[config.mk]
export PLATFORM = ihp-sg13g2
export DESIGN_NAME = uart_cmd_assembler
export DESIGN_NICKNAME = d
export VERILOG_FILES = /design/src/rtl/uart_cmd_assembler.sv
export SDC_FILE = /design/constraint.sdc
export NUM_CORES = 1
export LEC_CHECK = 0
export BUFFER_PORTS_ARGS = -buffer_cell sg13g2_buf_4
export CORE_MARGIN = 20
export CORE_UTILIZATION = 61
export DETAILED_ROUTE_END_ITERATION = 16
export GPL_TIMING_DRIVEN = 0
export PLACE_DENSITY = 0.81
export SLEW_MARGIN = 30
export SYNTH_ARGS = -nofsm -noshare
export SYNTH_HDL_FRONTEND = slang
export SYNTH_SLANG_ARGS = --single-unit
[constraint.sdc]
create_clock -name clk -period 3.1 [get_ports clk]
set_clock_uncertainty 0.15 [all_clocks]
set_input_delay 0.62 -clock clk [delete_from_list [all_inputs] [get_ports clk]]
set_output_delay 0.62 -clock clk [all_outputs]
set_load 0.01 [all_outputs]
[src/rtl/uart_cmd_assembler.sv]
`default_nettype none
// ============================================================================
// Module      : uart_cmd_assembler
// Description : Assembles 4-byte command frames {SYNC, CMD_HI, CMD_LO, CHK}
//               from the byte stream of a UART receiver. A frame is good when
//               CHK == ~(CMD_HI + CMD_LO), with the sum taken over 8 bits and
//               the carry dropped. A good frame updates the 16-bit command and
//               raises cmd_rdy_o.
//               Bad checksums and inter-byte timeouts each produce a one-cycle
//               frm_err_o pulse. A good frame that lands while cmd_rdy_o is
//               still set produces a one-cycle ovr_err_o pulse.
// Ports       : clk             system clock
//               rst_n           asynchronous active-low reset
//               rx_rdy_i        receiver byte-valid flag (level)
//               rx_data_i[7:0]  received byte
//               clr_rx_rdy_o    byte consumed (combinational, equals rx_rdy_i)
//               cmd_o[15:0]     last valid command {CMD_HI, CMD_LO}
//               cmd_rdy_o       new command available (level)
//               clr_cmd_rdy_i   consumer acknowledge, clears cmd_rdy_o
//               frm_err_o       1-cycle pulse: bad checksum or timeout
//               ovr_err_o       1-cycle pulse: command overrun
// Revision    : 1.0 - initial release
// ============================================================================
module uart_cmd_assembler #(
    parameter logic [7:0]  SYNC_BYTE = 8'hA5,
    parameter int unsigned TIMEOUT   = 500000,
    parameter int unsigned TO_W      = 20
) (
    input  logic        clk,
    input  logic        rst_n,
    input  logic        rx_rdy_i,
    input  logic [7:0]  rx_data_i,
    output logic        clr_rx_rdy_o,
    output logic [15:0] cmd_o,
    output logic        cmd_rdy_o,
    input  logic        clr_cmd_rdy_i,
    output logic        frm_err_o,
    output logic        ovr_err_o
);

    localparam logic [TO_W-1:0] c_to_last = TO_W'(TIMEOUT - 1);

    typedef enum logic [1:0] {
        S_IDLE = 2'd0,
        S_HI   = 2'd1,
        S_LO   = 2'd2,
        S_CHK  = 2'd3
    } state_t;

    state_t            state_q,   state_d;
    logic [7:0]        hi_q,      hi_d;
    logic [7:0]        lo_q,      lo_d;
    logic [TO_W-1:0]   timer_q,   timer_d;
    logic [15:0]       cmd_q,     cmd_d;
    logic              cmd_rdy_q, cmd_rdy_d;
    logic              frm_err_q, frm_err_d;
    logic              ovr_err_q, ovr_err_d;

    logic [7:0]        w_sum;
    logic              w_chk_ok;
    logic              w_good;

    // Every byte presented is consumed in the same cycle.
    assign clr_rx_rdy_o = rx_rdy_i;

    assign w_sum    = hi_q + lo_q;
    assign w_chk_ok = (rx_data_i == ~w_sum);

    always_comb begin
        state_d   = state_q;
        hi_d      = hi_q;
        lo_d      = lo_q;
        timer_d   = timer_q;
        cmd_d     = cmd_q;
        cmd_rdy_d = cmd_rdy_q;
        frm_err_d = 1'b0;
        ovr_err_d = 1'b0;
        w_good    = 1'b0;

        if (clr_cmd_rdy_i) begin
            cmd_rdy_d = 1'b0;
        end

        case (state_q)
            S_IDLE: begin
                if (rx_rdy_i && (rx_data_i == SYNC_BYTE)) begin
                    state_d = S_HI;
                end
            end
            S_HI: begin
                // SYNC_BYTE is ordinary data here; there is no resync.
                if (rx_rdy_i) begin
                    hi_d    = rx_data_i;
                    state_d = S_LO;
                end
            end
            S_LO: begin
                if (rx_rdy_i) begin
                    lo_d    = rx_data_i;
                    state_d = S_CHK;
                end
            end
            S_CHK: begin
                if (rx_rdy_i) begin
                    state_d = S_IDLE;
                    if (w_chk_ok) begin
                        w_good = 1'b1;
                    end else begin
                        frm_err_d = 1'b1;
                    end
                end
            end
            default: begin
                state_d = S_IDLE;
            end
        endcase

        // Inter-byte timer: idle-held, cleared by any accepted byte. An accept
        // in the expiry cycle takes priority over the timeout.
        if (state_q == S_IDLE) begin
            timer_d = '0;
        end else if (rx_rdy_i) begin
            timer_d = '0;
        end else if (timer_q == c_to_last) begin
            timer_d   = '0;
            state_d   = S_IDLE;
            frm_err_d = 1'b1;
        end else begin
            timer_d = timer_q + TO_W'(1);
        end

        // Setting cmd_rdy overrides a same-cycle clear.
        if (w_good) begin
            cmd_d     = {hi_q, lo_q};
            cmd_rdy_d = 1'b1;
            ovr_err_d = cmd_rdy_q;
        end
    end

    always_ff @(posedge clk or negedge rst_n) begin
        if (!rst_n) begin
            state_q   <= S_IDLE;
            hi_q      <= 8'h00;
            lo_q      <= 8'h00;
            timer_q   <= '0;
            cmd_q     <= 16'h0000;
            cmd_rdy_q <= 1'b0;
            frm_err_q <= 1'b0;
            ovr_err_q <= 1'b0;
        end else begin
            state_q   <= state_d;
            hi_q      <= hi_d;
            lo_q      <= lo_d;
            timer_q   <= timer_d;
            cmd_q     <= cmd_d;
            cmd_rdy_q <= cmd_rdy_d;
            frm_err_q <= frm_err_d;
            ovr_err_q <= ovr_err_d;
        end
    end

    assign cmd_o     = cmd_q;
    assign cmd_rdy_o = cmd_rdy_q;
    assign frm_err_o = frm_err_q;
    assign ovr_err_o = ovr_err_q;

endmodule
`default_nettype wire

==> results.md, run 1 <==
* Dpl hpwl at 7.13 mm
* Non-filler cells, final at 378
* Largest family of logic cells by synthesized area: simple AND/OR/NAND/NOR gates
* Pin count of the biggest net entering global routing at 17
* Die width at 135 um
* Unrepaired setup endpoints after global routing: false
* First-pass GRT wire length at approximately 15 mm
* Post-synthesis compound-gate area fraction at between 6 and 7%
* H-tree Lvls at 4
* Final antenna-violating net count at 0
* Worst slew margin at 73.2%
* CP Data Required Time at between 3000 and 4000 ps
* Fillcell total at around 340
* Initial antenna violation count at 0
* Min cycle time layout at about 2800 ps
* Final Power at 2.66 mW
* CP Launch Type: flop
* Critical path, cell by cell: buf_8 -> buf_1 -> xnor2_1 -> xnor2_1 -> nand3_1 -> a21o_1 -> or4_1 -> nor4_2 -> buf_8 -> buf_1 -> mux2_1
* Clock-pin slew on the worst setup and hold paths at 30 ps
* Post-Layout Inst Area at between 6000 and 7000 um^2
* DR vias at between 2000 and 2500
* Share of cells above drive strength 1 at 16.9%
* Detailed-route DRC error count at 0
* Worst skew pair latency at 330 ps
* CP max-delay cell: nor4_2
* WL per Instance at 25.3 um
* WL final at around 9.6 mm
* Pins over their slew limit at 0
* Initial Util at approximately 64%
* CTS buffer count at 17
* Final Cycle Share at around nine tenths
* Final setup viols at 0
* Vias in the first global route at roughly 2300
* Tap Cells at 0
* Clk buf depth at 2
* CTS Hold Bufs at 0
* Critical path type: reg2reg
* Slew @ Worst Pin at about 670 ps
* Cell class contributing the biggest share of worst-path delay: simple AND/OR/NAND/NOR gates
* Sw Pwr at ~0.7 mW
* Hold WC Path Type: reg2reg
* Placed inst area at between 6000 and 7000 um^2
* Setup Buffers After CTS at 0
* Yosys top cell by area: dfrbpq_1
* Crit end category: flop
* Mux cell area share after synthesis at 10.1%
* Switching share of power at between 20% and 30%
* Worst Path Max Fanout at 8
* Place WS at 209 ps
* Failing checks: fanout limit
* Clock network fraction of total power at 23.0%
* Status: finished with violations
* FMAX at roughly 0.36 GHz
* Final nets at approximately 390
* # IOs at 32
* Post_cts resized at 0
* Final hold vios at 0
* Gp weighted congestion at about 0.49
* Synth Register Bits at 57
* Synth cell types at 32
* Cells after DPL at between 300 and 400
* Max cap viols at 0
* Synth top area share at approximately half
* Buf/Inv on CP at 4
* Int Pwr at about 2 mW
* Initial DRT Pass Iterations at 4
* Sequential share of power at 48.0%
* Gr usage total at roughly 7.7%
* Sequential area share after synthesis at between 50% and 60%
* Mapped Cells at about 300
* Pwr per Cell Area at 406 nW/um^2
* Peak supply drop at between 4000 and 5000 uV
* Row count at 24
* # diodes at 0
* Die area at between 15000 and 20000 um^2
* Yosys Warn Count at 1
* Core ar. at about 8600 um^2
* Layout area overhead at 18.4%
* Post-synthesis simple-gate area fraction at approximately a fifth
* Port Buf Inserts at 31
* Reg2Reg Setup Slack at 290 ps
* Crit path DAT at between 2000 and 3000 ps
* Cell Area, Synth at roughly 5500 um^2
* Comb pwr share at approximately 29%
* Xor-xnor portion of the synthesized cell area at around 9%
* Final WS setup at approximately 290 ps
* Largest cells by area after synthesis: dfrbpq_1, mux2_1, xnor2_1
* CTS Sinks at 57
* TritonCTS clock tree: built
* Avg Cell Area, Syn at 18.2 um^2
* Clock root buffer: buf_4
* Die height at roughly 140 um
* Setup_tns at 0 ps
* DRT iter0 DRCs at approximately 130
* Avg Vias per Cell at between 6 and 7
* Worst path max stage delay at between 500 and 600 ps
* GR Overflow Total at 0
* LEAKAGE at ~180 nW
* Syn Nets at about 320
* Max-fanout violation count at 1
-- per-stage QoR --
| step | utilization [%] | hold WS, ps |
|---|---|---|
| 2_1_floorplan | - | 145 |
| 3_3_place_gp | 69.3 | 151 |
| 3_5_place_dp | 70.9 | 155 |
| 4_1_cts | 75.9 | 166 |
| 5_1_grt | 75.9 | 183 |
| 6_report | 75.9 | 150 |
-- per-layer routing --
metal   up-vias  track usage [%]  wire length, um
Metal2     1098             21.8             5300
Metal4        0            0.157              408
Metal3       60             10.5             3850
Metal1     1255                -                -
Metal5        -                0                0
-- Yosys cell counts --
cell type	n
or3_1	1
buf_2	1
or4_1	2
nand2b_2	1
o21ai_1	17
or2_1	2
buf_1	6
xnor2_1	23
buf_4	3
and2_1	8
xor2_1	12
nor3_1	9
nor2b_1	3
nand3b_1	3
mux2_2	8
nor2_1	34
nand2_1	17
a21oi_1	10
nor4_2	1
a21o_1	2
nand3_1	12
mux2_1	22
buf_8	2
nand4_1	6
nor4_1	10
and4_1	2
a221oi_1	5
nand2b_1	5
dfrbpq_1	57
inv_1	15
and3_1	2
a22oi_1	3
-- cell families after synthesis --
| family | count (synthesis) |
|---|---|
| XOR/XNOR | 35 |
| flip-flops | 57 |
| buffers and inverters | 27 |
| AO/OA/AOI/OAI | 37 |
| AND/OR/NAND/NOR | 118 |
| multiplexers | 30 |
-- flip-flops by register name, summed over array words and instances, names as in the netlist --
register	count
timer_q	20
cmd_o	16
hi_q	8
lo_q	8
state_q	2
cmd_rdy_o	1
frm_err_o	1
ovr_err_o	1
-- path summary, 6_finish.rpt --
check,cells past startpoint,to,start
max in group asynchronous,4,state_q[0],rst_n
worst max-delay path,11,cmd_o[1],lo_q[6]
worst min-delay path,1,ovr_err_o,cmd_rdy_o
min in group asynchronous,2,hi_q[1],rst_n
worst max register to register,11,cmd_o[1],lo_q[6]
worst min register to register,1,ovr_err_o,cmd_rdy_o
-- power groups by stage --
stage | sequential, mW | combinational, mW | clock, mW
2_1_floorplan | 1.26 | 0.589 | 0
3_3_place_gp | 1.28 | 0.709 | 0
3_5_place_dp | 1.29 | 0.755 | 0
4_1_cts | 1.28 | 0.763 | 0.622
5_1_grt | 1.29 | 0.839 | 0.657
6_report | 1.28 | 0.770 | 0.613
-- layout by cell type (no fill, tap or decap), types with 2 or more instances in the layout --
cell type and count:
nor2b_1 3, nand3b_1 3, and4_1 2, dfrbpq_1 57
mux2_1 22, buf_4 35, mux2_2 8, a21o_1 2
or2_1 2, inv_1 22, nand2_1 17, nand2b_1 5
buf_8 18, a22oi_1 3, and2_1 8, a21oi_1 10
a221oi_1 5, and3_1 2, buf_1 25, or4_1 2
xnor2_1 23, nand4_1 6, nor3_1 9, nor2_1 34
xor2_1 12, nand3_1 12, o21ai_1 17, nor4_1 10
-- cell type report --
class                           instances  area, um^2  area share, %
Sequential cell                        57        2790           42.7
Multi-Input combinational cell        220        2510           38.4
Timing Repair Buffer                   50         588           8.98
Clock buffer                           17         392           5.99
Buffer                                 12         143           2.19
Inverter                               15        81.6           1.25
Clock inverter                          7        38.1          0.582
Power figures use the tool's default switching activity.
==> run 2, diff against run 1 <==
- CELL_PAD_IN_SITES_DETAIL_PLACEMENT: default -> 0
- CELL_PAD_IN_SITES_GLOBAL_PLACEMENT: default -> 1
- CORE_UTILIZATION: 61 -> 52
- PLACE_DENSITY: 0.81 -> 0.84
==> results.md, run 2 (synthesis gave the netlist of run 1 again) <==
* HP Start: cmd_rdy_o
* Vias in the first global route at around 2300
* Worst skew pair latency at approximately 330 ps
* Min cycle time layout at between 2000 and 3000 ps
* Crit path DAT at around 2800 ps
* Comb pwr share at between 20 and 30%
* Largest register FFs at 20
* CTS Sinks at 57
* Crit end category: flop
* Cells after DPL at 354
* Clk buf depth at 2
* Worst flop-to-flop path endpoint: cmd_o[2]
* Reg with most FFs: timer_q
* LEAKAGE at between 200 and 300 nW
* CTS buffer count at 17
* Port Buf Inserts at 31
* Worst Path Max Fanout at 8
* DR vias at between 2000 and 2500
* FF-to-FF Start: lo_q[2]
* Pwr per Cell Area at about 410 nW/um^2
* Area taken by multi-input logic gates at 2510 um^2
* Share of cells above drive strength 1 at 16.9%
* Unrepaired setup endpoints after global routing: false
* Gr usage total at approximately 6.8%
* Avg Vias per Cell at just over 6
* Initial DRT Pass Iterations at 4
* Post-Layout Inst Area at 6550 um^2
* Sequential share of power at between 40% and 50%
* Failing checks: fanout limit
* Most frequent cells in the layout: dfrbpq_1, buf_4, nor2_1
* Post_cts resized at 0
* CTS Hold Bufs at 0
* Final setup viols at 0
* Die width at between 100 and 150 um
* Final core utilization at between 60% and 70%
* Gp weighted congestion at 0.488
* Switching share of power at between 20% and 30%
* Worst hold stages at 1
* Setup Buffers After CTS at 0
* Core ar. at ~10000 um^2
* Max-fanout violation count at 1
* Reg2Reg Setup Slack at between 300 and 400 ps
* Layout area overhead at 18.4%
* Detailed-route DRC error count at 0
* Clock root buffer: buf_4
* TritonCTS clock tree: built
* Setup_tns at 0 ps
* CP Launch Type: flop
* Int Pwr at roughly 1.9 mW
* Hold WC Path Type: reg2reg
* Clock-pin slew on the worst setup and hold paths at 30 ps
* Tap Cells at 0
* Metal3 usage at about 10%
* Final hold vios at 0
* Pins over their slew limit at 0
* Worst slew margin at about 77%
* Sw Pwr at between 0.7 and 0.8 mW
* Die height at between 100 and 150 um
* Reg area at between 2000 and 3000 um^2
* GR Util Metal2 at between 10% and 20%
* DRT iter0 DRCs at about 140
* Status: finished with violations
* Initial Util at a little over half
* H-tree Lvls at 4
* Max cap viols at 0
* Final Cycle Share at about nine tenths
* Most common cell after layout, fill and taps aside: dfrbpq_1
* # IOs at 32
* WL per Instance at 25.2 um
* CP Data Required Time at 3160 ps
* GR Overflow Total at 0
* Peak supply drop at about 4400 uV
* Worst Hold End: ovr_err_o
* Row count at 26
* Clock network fraction of total power at a little under a quarter
* Pin count of the biggest net entering global routing at 17
* Critical path type: reg2reg
* FMAX at ~0.36 GHz
* Placed inst area at between 6000 and 7000 um^2
* Dpl hpwl at 7.24 mm
* # diodes at 0
* Final nets at around 390
* Worst r2r path cells at 11
* WL final at roughly 9.5 mm
* Metal4 Use GR at 0%
* First-pass GRT wire length at ~15 mm
* Global route hottest layer: Metal2
* Slew @ Worst Pin at ~580 ps
* Non-filler cells, final at 378
* Initial antenna violation count at 0
* Final antenna-violating net count at 0
* Die area at between 20000 and 25000 um^2
* Fillcell total at a little under 500
-- run 2: cell counts in the layout (fill, tap and decap cells not counted) --
No cell type changed its count.
-- run 2: stage by stage --
stage	power [mW]	hold WS (ps)	worst slack (ps)
after floorplan	1.85	145	944
after global placement	2.00	154	591
after detailed placement	2.04	155	259
after CTS	2.66	165	344
after global routing	2.78	181	160
final	2.65	160	344
-- run 2: how the worst max path moves through the flow --
stage | to | startpoint | slack, ps | cells after the start
2_1_floorplan | cmd_o[11] | rx_data_i[6] | 940 | 7
3_3_place_gp | cmd_o[11] | rx_data_i[6] | 590 | 8
3_5_place_dp | cmd_o[2] | rx_data_i[6] | 260 | 9
4_1_cts | cmd_o[2] | lo_q[2] | 340 | 11
5_1_grt | cmd_o[2] | lo_q[2] | 160 | 11
6_report | cmd_o[2] | lo_q[2] | 340 | 11
-- run 2: area by class of cell --
cell class | instances | share of cell area (%)
buffer | 12 | 2.19
clock buffer | 17 | 5.99
clock inverter | 7 | 0.582
inverter | 15 | 1.25
multi-input combinational | 220 | 38.4
sequential | 57 | 42.7
timing repair buffer | 50 | 8.98
-- run 2: layer usage --
metal,wire length (um),up-vias
Metal1,-,1243
Metal2,5290,1032
Metal3,3960,45
Metal4,265,0
Metal5,0,-
-- run 2: power groups by stage --
stage               clock, mW  sequential, mW  combinational (mW)
global placement            0            1.28               0.719
finish                  0.611            1.28               0.762
detailed placement          0            1.29               0.754
global route            0.653            1.29               0.835
CTS                     0.620            1.28               0.759
floorplan                   0            1.26               0.589
-- run 2: critical path: stages (launching register included) --
cell,delay (ps)
dfrbpq_1,190
buf_4,100
buf_1,150
nand2_1,120
a221oi_1,230
o21ai_1,170
mux2_1,170
a221oi_1,130
nor4_2,520
buf_8,210
buf_1,260
mux2_1,230
